--- src/rtl/vga_mem_arb.sv ---
// Arbitrates one synchronous single-port video RAM between display scan-out reads
// (priority) and a host read/write port. Optional macro: VGA_ARB_STARVE_GUARD_EN.
module vga_mem_arb #(
    parameter int AW         = 12,
    parameter int DW         = 8,
    parameter int STARVE_MAX = 4
) (
    input  logic          clk,
    input  logic          resetn,
    input  logic          disp_req,
    input  logic [AW-1:0] disp_addr,
    output logic          disp_ack,
    output logic [DW-1:0] disp_rdata,
    input  logic          host_req,
    input  logic          host_we,
    input  logic [AW-1:0] host_addr,
    input  logic [DW-1:0] host_wdata,
    output logic          host_ack,
    output logic [DW-1:0] host_rdata,
    output logic [AW-1:0] mem_addr,
    output logic          mem_we,
    output logic [DW-1:0] mem_wdata,
    input  logic [DW-1:0] mem_rdata
);

    typedef enum logic [2:0] {IDLE, D_ISSUE, D_DATA, H_ISSUE, H_DATA} state_t;

    state_t        state_q, state_d;
    logic [AW-1:0] mem_addr_q, mem_addr_d;
    logic          mem_we_q, mem_we_d;
    logic [DW-1:0] mem_wdata_q, mem_wdata_d;
    logic          disp_ack_q, disp_ack_d;
    logic [DW-1:0] disp_rdata_q, disp_rdata_d;
    logic          host_ack_q, host_ack_d;
    logic [DW-1:0] host_rdata_q, host_rdata_d;
    logic          starve_full;
    logic          host_win;

`ifdef VGA_ARB_STARVE_GUARD_EN
    localparam int CW = $clog2(STARVE_MAX + 1);
    logic [CW-1:0] starve_q, starve_d;

    assign starve_full = (starve_q == CW'(STARVE_MAX));

    // Counts display grants that passed over a waiting host; saturates at STARVE_MAX.
    always_comb begin
        starve_d = starve_q;
        if (state_q == IDLE) begin
            if (host_win)
                starve_d = '0;
            else if (disp_req && host_req && !starve_full)
                starve_d = starve_q + 1'b1;
        end
    end

    always_ff @(posedge clk or negedge resetn) begin
        if (!resetn) starve_q <= '0;
        else         starve_q <= starve_d;
    end
`else
    assign starve_full = 1'b0;
`endif

    assign host_win = host_req && (!disp_req || starve_full);

    always_comb begin
        state_d      = state_q;
        mem_addr_d   = mem_addr_q;
        mem_wdata_d  = mem_wdata_q;
        mem_we_d     = 1'b0;
        disp_ack_d   = 1'b0;
        disp_rdata_d = disp_rdata_q;
        host_ack_d   = 1'b0;
        host_rdata_d = host_rdata_q;
        case (state_q)
            IDLE: begin
                if (host_win) begin
                    state_d     = H_ISSUE;
                    mem_addr_d  = host_addr;
                    mem_wdata_d = host_wdata;
                    mem_we_d    = host_we;
                end else if (disp_req) begin
                    state_d    = D_ISSUE;
                    mem_addr_d = disp_addr;
                end
            end
            D_ISSUE: state_d = D_DATA;
            D_DATA: begin
                state_d      = IDLE;
                disp_ack_d   = 1'b1;
                disp_rdata_d = mem_rdata;
            end
            H_ISSUE: state_d = H_DATA;
            H_DATA: begin
                state_d    = IDLE;
                host_ack_d = 1'b1;
                // Write completions leave the last read value visible.
                if (!mem_we_q && !host_we) host_rdata_d = mem_rdata;
            end
            default: state_d = IDLE;
        endcase
    end

    always_ff @(posedge clk or negedge resetn) begin
        if (!resetn) begin
            state_q      <= IDLE;
            mem_addr_q   <= '0;
            mem_we_q     <= 1'b0;
            mem_wdata_q  <= '0;
            disp_ack_q   <= 1'b0;
            disp_rdata_q <= '0;
            host_ack_q   <= 1'b0;
            host_rdata_q <= '0;
        end else begin
            state_q      <= state_d;
            mem_addr_q   <= mem_addr_d;
            mem_we_q     <= mem_we_d;
            mem_wdata_q  <= mem_wdata_d;
            disp_ack_q   <= disp_ack_d;
            disp_rdata_q <= disp_rdata_d;
            host_ack_q   <= host_ack_d;
            host_rdata_q <= host_rdata_d;
        end
    end

    assign mem_addr   = mem_addr_q;
    assign mem_we     = mem_we_q;
    assign mem_wdata  = mem_wdata_q;
    assign disp_ack   = disp_ack_q;
    assign disp_rdata = disp_rdata_q;
    assign host_ack   = host_ack_q;
    assign host_rdata = host_rdata_q;

endmodule

--- config.mk ---
export PLATFORM = asap7
export DESIGN_NAME = vga_mem_arb
export DESIGN_NICKNAME = d
export VERILOG_FILES = /design/src/rtl/vga_mem_arb.sv
export SDC_FILE = /design/constraint.sdc
export NUM_CORES = 1
export LEC_CHECK = 0
export BUFFER_PORTS_ARGS = -buffer_cell BUFx4_ASAP7_75t_R
export CELL_PAD_IN_SITES_DETAIL_PLACEMENT = 0
export CELL_PAD_IN_SITES_GLOBAL_PLACEMENT = 2
export CORE_MARGIN = 1
export CORE_UTILIZATION = 33
export CORNER = TC
export CTS_BUF_LIST = BUFx4_ASAP7_75t_R BUFx8_ASAP7_75t_R BUFx16f_ASAP7_75t_R
export DETAILED_ROUTE_END_ITERATION = 10
export HOLD_SLACK_MARGIN = 12.0
export PLACE_DENSITY_LB_ADDON = 0.1
export SYNTH_ARGS = -nofsm -noshare
export SYNTH_HDL_FRONTEND = slang
export SYNTH_SLANG_ARGS = --single-unit
--- constraint.sdc ---
# times in ps, capacitances in fF
create_clock -name clk -period 270 [get_ports clk]
set_input_delay 54 -clock clk [delete_from_list [all_inputs] [get_ports clk]]
set_output_delay 54 -clock clk [all_outputs]
set_load 5 [all_outputs]
# Yosys cells after proc, flatten, opt, wreduce, memory -nomap -nowiden
# Index checks and enable logic that the tools add are counted.
[word_totals]
out_inout_bits = 39
input_bits = 45
word_cells = 32
register_bits = 42
[classes]
muxes = 9
n_eq_ne = 5
reduce_logical = 10
[op_table]
columns = ["cell", "count"]
rows = [
  ["2-to-1 mux 12 bit", 2],
  ["one-hot mux 3 bit (3 select lines)", 1],
  ["equality test 3 x 2 -> 1 bit (second input constant)", 2],
  ["2-to-1 mux 3 bit", 2],
  ["AND reduction 2 bit", 3],
  ["2-to-1 mux 1 bit", 4],
  ["equality test 3 x 1 -> 1 bit (second input constant)", 1],
  ["equality test 3 bit (second input constant)", 1],
  ["zero test 1 bit", 3],
  ["zero test 3 bit", 1],
  ["inequality test 3 bit (second input constant)", 1],
  ["logical AND 1 bit", 2],
  ["nonzero test 2 bit", 1],
]

# Depth between registers and ports, before layout
# Gate-level depths: netlist of run 1.
[logic_depth]
depth_word = 4
mapped_depth = 5
ltp_nobuf = 3

# Worst setup path after synthesis of run 1
# No wires, ideal clock.
[synth_path]
path_kind = "register -> register"
start = "reg state_q[1]"
end = "reg mem_addr_q[10] (netlist: mem_addr[10])"
setup_time_ps = 19.0
path_buffers = 1
synth_period_minus_slack_ps = 212.5
setup_slack_ps = 57.5
arrival_time_ps = 193.5
t_required_ps = 251.0
path_stages_with_launch = 5
path_cell_list = "DFFASRHQNx1 > AND3x4 > NAND2x2 > BUFx6f > OA31x2"
[synth_between]
elab_chain_cells = 2
[synth_lines]
columns = ["element", "line_no", "source"]
rows = [
  ["start, declared", "28", "state_t state_q, state_d;"],
  ["start signal, assigned", "115", "state_q <= state_d;"],
  ["zero test 3 bit", "75", "case (state_q)"],
  ["AND reduction 2 bit (no line)", "--", ""],
  ["end signal, assigned", "116", "mem_addr_q <= mem_addr_d;"],
  ["end, declared", "29", "logic [AW-1:0] mem_addr_q, mem_addr_d;"],
]
# No other way between the ends.
# A chain may end at the register's enable or synchronous reset.

# Final worst setup path of run 1
[layout_path]
start = "reg mem_we_q (netlist: mem_we)"
end = "out mem_we"
[layout_lines]
columns = ["element", "line_no", "source"]
rows = [
  ["start, declared", "30", "logic mem_we_q, mem_we_d;"],
  ["start signal, assigned", "117", "mem_we_q <= mem_we_d;"],
  ["end, declared", "21", "output logic mem_we,"],
]
# No word-level cell between the ends.

==> metrics, run 1 <==
Post-Syn Instances=214; worst vdd ir=6.19 mV; Die ar.=140 um^2; final period utilization=0.948; fin. max-slew vios=0; worst hold slack=25.7 ps; setup TNS=0 ps; worst r2r dst=mem_addr[5]; Layout Area Growth over Synthesis=39.6%; CP startpoint kind=flip-flop; share of Yosys cell area claimed by the top area cell type=0.500; reg2reg path depth=3; Num CTS Buffers=5; Die Span Y=11.8 um; most frequent cells after synthesis=INVx1, DFFASRHQNx1, AO21x1; Max-Slew Margin vs Limit=0.651; Worst Skew=2.95 ps; DR vias=2,352; Worst-Margin Slew=112 ps; gpl congestion=0.507; flops & latches, synth=42; post-synthesis cell type count=22; Worst EP arrival=202 ps; antenna diode count=0; largest area contributor in the synthesized netlist=DFFASRHQNx1; WL/cell=1.75 um; Worst-path clk slew=25 ps; PD cells=24,400 nW/um^2; Root Driver=BUFx4; Period minus WS final=256 ps; Mapped Area=31.8 um^2; worst skew pair latency=56 ps; Die W=11.8 um; drt total wl=719 um; Remaining Overflow, GRT=0; FP Rows=36; input/output buffers=83; CTS tree=done; Final Cell Area=44.4 um^2; Setup Crit Path Kind=reg -> out; max cap viols=0; via-per-instance ratio=5.71; vias in the first global route=2,488; CTS max path bufs=2; CP Capture Type=output port; initial drt markers=82; count of hold-fix buffers inserted at cts=1; first-pass GRT wire length=1140 um; largest net degree at the start of global routing=43; Initial Utilization=0.335; FF-to-FF Start=state_q[2]; count leader, synth=INVx1; WP data required=216 ps; Antenna Nets Post-Route=0; Mapped Avg Cell Area=0.149 um^2; Core Area=95.0 um^2; Worst Hold Class=in -> async; total track usage=0.0647; Resize count post-CTS=0; asr flop ratio synth=1.00; Final Core Density=0.468; Final Hold Fails=0; CTS Sinks=42; Post-DP HPWL=543 um; register area share after synthesis=0.500; RSZ-0062 raised after global routing=no; Finish-stage setup viols=0; H-tree depth=2; Worst Path Max Fanout=9; IO Pins=84; Pleak=30.3 nW; synth top area cells=DFFASRHQNx1, OA31x2, INVx1; Max Clk Rate=3910 MHz; DR pass1 iterations=3; FF-to-FF setup slack=26 ps; fin nets=384; most used flip-flop cell after synthesis=DFFASRHQNx1; postcts setup bufs=0; placed cell area=43.5 um^2; share of layout cells above drive strength 1=0.426; DRC errors left=0; status=completed; Yosys warnings=1; Tot Pwr=0.00108 W
## critical path: stages (launching register included)
cell and delay, ps:
DFFASRHQNx1 66, INVx1 36, BUFx4 43
## worst max-delay path by stage
stage | startpoint | end | cells past startpoint
global route | mem_we | mem_we | 2
finish | mem_we | mem_we | 2
floorplan | state_q[1] | mem_addr[10] | 4
detailed placement | state_q[2] | mem_addr[5] | 3
CTS | mem_we | mem_we | 2
global placement | state_q[2] | mem_addr[9] | 3
## metrics by stage
stage | setup slack (ps) | instances
finish | 14.1 | 412
global route | 6.72 | 412
CTS | 14.7 | 412
detailed placement | 32.2 | 403
global placement | 34.5 | 403
floorplan | 57.5 | 255
## state kept, by name, indices dropped and copies added (netlist names)
register    count
state_q         3
mem_wdata       8
host_rdata      8
disp_rdata      8
mem_addr       12
mem_we          1
host_ack        1
disp_ack        1
## placed cells by master, fill, tap and decap left out, drive strengths merged
cell and count:
AND3 15, AND4 16, AND5 1, AO21 28
AOI21 1, BUF 99, DFFASRHQN 42, INV 49
NAND2 2, NOR2 2, OA21 20, OA31 12
OR2 1, OR3 1, OR4 1, OR5 8
TIEHI 42
## per-layer routing
layer  up-vias  wire length [um]  track usage
M1         935                 -            -
M2        1245               264        0.130
M3         128               347        0.137
M4          44                62       0.0268
M5           0                44       0.0226
M6           0                 0            0
M7           -                 0            0
## cell families (layout without fill, tap and decap cells)
logic type | after synthesis | after routing | synth area share
flops | 42 | 42 | 0.500
other cells | 1 | 42 | 0.00137
compound gates | 61 | 61 | 0.231
simple gates | 47 | 47 | 0.158
buf+inv | 63 | 148 | 0.110
## area by class of cell
cell class / instances / area, um^2
flip-flops and latches: 42 / 15.9
inverters: 48 / 2.11
well taps: 72 / 2.10
repair buffers: 92 / 9.24
multi-input cells: 108 / 12.4
fillers: 517 / 50.6
clock inverters: 1 / 0.0583
tie cells: 42 / 1.84
clock buffers: 7 / 0.787
## where the power goes
group,internal (W),switching [W],leakage (nW)
Clock,0.0000534,0.0000589,1.01
Combinational,0.000293,0.000343,22.0
Sequential,0.000307,0.0000280,7.33
(Power assumes the default switching activity.)
==> run 2, diff against run 1 <==
Settings changed: CORE_UTILIZATION 33 to 35.
Clock period 270 ps to 330 ps, I/O delays scaled along.
==> run 2 against run 1 <==
Compared with the run above:
- clock skew fell by 0.38 ps
- worst setup slack improved by 46 ps
- non-clock buffer count fell by 6
- largest cell class unchanged
- total power fell by 19%
- register-to-register slack improved by 47 ps
- count of clock-buffer cells in the layout fell by 1
==> metrics, run 2 (same netlist as run 1, synthesis figures left out) <==
drt total wl=704 um (-2.1%); max reg flops=12 (unchanged); CTS tree=done; fin nets=378 (-1.6%); placed cell area=43.0 um^2 (-1.1%); Highest Signal Layer=M5; DRC errors left=0 (unchanged); worst path cell trace=INVx1 > BUFx4; antenna diode count=0 (unchanged); area of the multi-input gates=12.4 um^2 (unchanged); DR pass1 iterations=2 (-1); max cap viols=0 (unchanged); Sequential Area=15.9 um^2 (unchanged); final period utilization=0.817; input/output buffers=83 (unchanged); status=completed; Post-DP HPWL=519 um (-4.6%); Resize count post-CTS=0 (unchanged); WP data required=264 ps (+48 ps); Die W=11.5 um (-2.4%); CP Capture Type=output port; IO Pins=84 (unchanged); Root Driver=BUFx4; PD cells=20,100 nW/um^2 (-18%); WL/cell=1.74 um (-0.15%); filler cell count=514 (-0.58%); Worst Skew=2.57 ps (-0.380 ps); Max-Slew Margin vs Limit=0.552 (-0.0993); total track usage=0.0667 (+0.00204); worst skew pair latency=56 ps (about the same); Final Cell Area=43.8 um^2 (-1.3%); count of hold-fix buffers inserted at cts=0 (-1); Pleak=29.7 nW (-2.1%); Final Core Density=0.488 (+0.0205); gpl congestion=0.503 (-0.87%); Core Area=89.8 um^2 (-5.5%); Initial Utilization=0.354 (+0.0194); Worst-Margin Slew=143 ps (+31.8 ps); Antenna Nets Post-Route=0 (unchanged); Worst EP arrival=204 ps (+2 ps); worst vdd ir=4.37 mV (-29%); Die ar.=133 um^2 (-4.8%); via-per-instance ratio=5.71 (about the same); CTS max path bufs=2 (unchanged); most common cell after layout, fill and taps aside=BUFx4; Layout Area Growth over Synthesis=37.8%; M3 WL=333 um (-4.0%); H-tree depth=2 (unchanged); fin. max-slew vios=0 (unchanged); RSZ-0062 raised after global routing=no; Final Hold Fails=0 (unchanged); worst hold slack=19.0 ps (-6.66 ps); slowest cell on the critical path=DFFASRHQNx1; M2 WL=265 um (+0.38%); Worst Path Max Fanout=9 (unchanged); Num CTS Buffers=5 (unchanged); Tot Pwr=0.000882 W (-19%); Remaining Overflow, GRT=0 (unchanged); setup TNS=0 ps (unchanged); Max Clk Rate=3710 MHz; largest net degree at the start of global routing=43 (unchanged); Finish-stage setup viols=0 (unchanged); Setup Crit Path Kind=reg -> out; Period minus WS final=270 ps; first-pass GRT wire length=1130 um (-0.96%); vias in the first global route=2,389 (-4.0%); initial drt markers=33 (-60%); M4 routed WL=60 um (-3.2%); postcts setup bufs=0 (unchanged); most frequent cells in the layout=BUFx4, INVx1, DFFASRHQNx1, TIEHIx1, AO21x1; share of layout cells above drive strength 1=0.416 (-0.0103); Die Span Y=11.5 um (-2.4%); Worst-path clk slew=25 ps (about the same); FP Rows=35 (-2.8%); Worst path max stage delay=67 ps (about the same); Worst Hold Class=in -> async; DR vias=2,308 (-1.9%); CTS Sinks=42 (unchanged); CP startpoint kind=flip-flop
==> run 2: worst paths after layout <==
path / end / cells past startpoint / startpoint / slack [ps]
worst max-delay path: mem_we / 2 / mem_we / 60
worst max register to register: mem_addr[10] / 3 / state_q[1] / 73
min in group clk: mem_we / 3 / host_we / 48
worst min-delay path: disp_ack / 1 / resetn / 19
max in group asynchronous: mem_wdata[3] / 1 / resetn / 273
worst min register to register: mem_wdata[0] / 1 / mem_wdata[0] / 57
==> run 2: stage by stage <==
stage	setup WS, ps	instances
global placement	60.9	396
detailed placement	56.9	396
global route	53.8	404
finish	60.4	404
CTS	59.7	404
floorplan	117	255
==> run 2: routing by layer <==
layer,vias up,global-route usage
M1,923,-
M2,1214,0.137
M3,128,0.133
M4,43,0.0272
M5,0,0.0300
M6,0,0
M7,-,0
==> run 2: worst max-delay path, delay by kind of cell (launching register included) <==
kind	cells	cell delay (ps)
buf+inv	2	79
flops	1	67
==> run 2: power breakdown <==
| part | leakage [nW] | switching (W) | total (W) | internal [W] |
|---|---|---|---|---|
| logic | 21.3 | 0.000276 | 0.000513 | 0.000237 |
| clock network | 0.989 | 0.0000501 | 0.0000899 | 0.0000398 |
| registers | 7.33 | 0.0000276 | 0.000279 | 0.000251 |
==> run 2: cell type report <==
type | count | share of cell area
Multi-Input combinational cell | 108 | 0.282
Sequential cell | 42 | 0.363
Tap cell | 70 | 0.0466
Clock inverter | 2 | 0.00333
Inverter | 48 | 0.0482
Timing Repair Buffer | 86 | 0.199
Tie cell | 42 | 0.0419
Clock buffer | 6 | 0.0156
==> run 3, diff against run 2 <==
Settings changed: CORE_UTILIZATION 35 to 33.
Clock period 330 ps to 255 ps, I/O delays scaled along.
==> run 3 against run 2 <==
Compared with the run above:
- largest power group unchanged
- wire length rose by 3.0%
- largest cell class unchanged
- first-iteration DRC count rose by 67%
- flip-flop and latch count is the same
- global-route usage decreased by 0.11 points
- utilization is 2.1 points lower
- cell count grew 2.0%
==> metrics, run 3 (same netlist as run 1, synthesis figures left out) <==
Root Driver=BUFx4; max cap viols=0 (unchanged); Worst Skew=2.56 ps (-0.0164 ps); fin nets=384 (+1.6%); initial drt markers=55 (+67%); Max Clk Rate=4180 MHz; slowest cell on the critical path=DFFASRHQNx1; Antenna Nets Post-Route=0 (unchanged); Finish-stage setup viols=0 (unchanged); most common cell after layout, fill and taps aside=BUFx4; DR vias=2,398 (+3.9%); grt M2 use=0.132 (-0.00528); FP Rows=36 (+2.9%); max reg flops=12 (unchanged); Worst path max stage delay=70 ps (+3 ps); worst skew pair latency=56 ps (about the same); Die W=11.8 um (+2.5%); fin. max-slew vios=0 (unchanged); antenna diode count=0 (unchanged); Pleak=30.3 nW (+2.2%); H-tree depth=2 (unchanged); first-pass GRT wire length=1150 um (+1.2%); Max-Slew Margin vs Limit=0.656 (+0.104); worst r2r dst=mem_addr[1]; area of the multi-input gates=12.4 um^2 (unchanged); gpl congestion=0.501 (-0.28%); Setup Crit Path Kind=reg -> out; worst path cell trace=INVx2 > BUFx4; IO Pins=84 (unchanged); Layout Area Growth over Synthesis=39.6%; drt total wl=725 um (+3.0%); Period minus WS final=239 ps; filler cell count=537 (+4.5%); Post-DP HPWL=542 um (+4.5%); share of layout cells above drive strength 1=0.429 (+0.0132); Worst-Margin Slew=110 ps (-33.4 ps); Die ar.=140 um^2 (+5.0%); final period utilization=0.938; WL/cell=1.76 um (+0.98%); setup TNS=0 ps (unchanged); Tot Pwr=0.00115 W (+30%); Worst-path clk slew=26 ps (about the same); reg2reg path depth=4 (+1); worst vdd ir=5.88 mV (+34%); total placed cells including tap cells=403 (+1.8%); Die Span Y=11.8 um (+2.5%); Remaining Overflow, GRT=0 (unchanged); Worst Hold Class=in -> async; postcts setup bufs=0 (unchanged); CP startpoint kind=flip-flop; most frequent cells in the layout=BUFx4, INVx1, DFFASRHQNx1, TIEHIx1, AO21x1; CP Capture Type=output port; input/output buffers=83 (unchanged); CTS max path bufs=2 (unchanged); WP data required=204 ps (-60 ps); Final Hold Fails=0 (unchanged); M4 Track Usage GR=0.0291 (+0.00187); FF-to-FF setup slack=20 ps (-53 ps); Initial Utilization=0.335 (-0.0194); CTS Sinks=42 (unchanged); PD cells=25,800 nW/um^2 (+29%); vias in the first global route=2,421 (+1.3%); post-route insts no fill=412 (+2.0%); GRT M3 Usage=0.133 (-0.000821); status=completed; Num CTS Buffers=5 (unchanged); Worst EP arrival=188 ps (-15 ps); DRC errors left=0 (unchanged); CTS tree=done; DR pass1 iterations=2 (unchanged); Worst Path Max Fanout=9 (unchanged); Sequential Area=15.9 um^2 (unchanged); FF-to-FF Start=state_q[1]; RSZ-0062 raised after global routing=no; gr busiest metal=M3; Core Area=95.0 um^2 (+5.8%); total track usage=0.0656 (-0.00115); via-per-instance ratio=5.82 (+1.9%); largest net degree at the start of global routing=43 (unchanged)
-- run 3: timing repair --
action,in CTS,in global routing
resized for setup,0,1
hold endpoints to repair,5,0
endpoints found under the setup margin,0,1
hold buffers,1,0
-- run 3: layer usage --
layer,wire length [um],share of wire
M7,0,0
M6,0,0
M5,53,0.073
M4,64,0.088
M3,342,0.47
M2,265,0.37
-- run 3: power breakdown --
part / internal, W / switching (W) / leakage [nW]
registers: 0.000325 / 0.0000363 / 7.33
clock network: 0.0000519 / 0.0000658 / 0.989
logic: 0.000312 / 0.000357 / 22.0
-- run 3: per-stage QoR --
| stage | hold slack [ps] | setup slack (ps) | utilization | area (um^2) |
|---|---|---|---|---|
| 3_5_place_dp | 60.6 | 24.8 | 0.458 | 43.5 |
| 2_1_floorplan | 29.8 | 42.5 | - | 33.6 |
| 6_report | 20.1 | 15.7 | 0.468 | 44.4 |
| 5_1_grt | 21.7 | 10.7 | 0.468 | 44.4 |
| 4_1_cts | 25.8 | 2.65 | 0.467 | 44.4 |
| 3_3_place_gp | 59.1 | 23.9 | 0.458 | 43.5 |
-- run 3: worst max-delay path: cells and delay by family, from the launching register on --
family	cells	cell delay [ps]
flip-flops	1	70
buffers and inverters	2	61
-- run 3: worst max path at each step --
stage | start | endpoint | slack [ps] | cells past startpoint
2_1_floorplan | state_q[1] | mem_addr[10] | 42 | 4
3_3_place_gp | disp_req | mem_addr[2] | 24 | 5
3_5_place_dp | disp_req | mem_addr[5] | 25 | 5
4_1_cts | mem_we | mem_we | 3 | 2
5_1_grt | mem_we | mem_we | 11 | 2
6_report | mem_we | mem_we | 16 | 2
-- run 3: area by class of cell --
class,instances,share of cell area
inverters,48,0.0479
multi-input cells,108,0.278
clock inverters,2,0.00328
tie cells,42,0.0414
well taps,72,0.0473
clock buffers,6,0.0154
repair buffers,92,0.208
flip-flops and latches,42,0.358
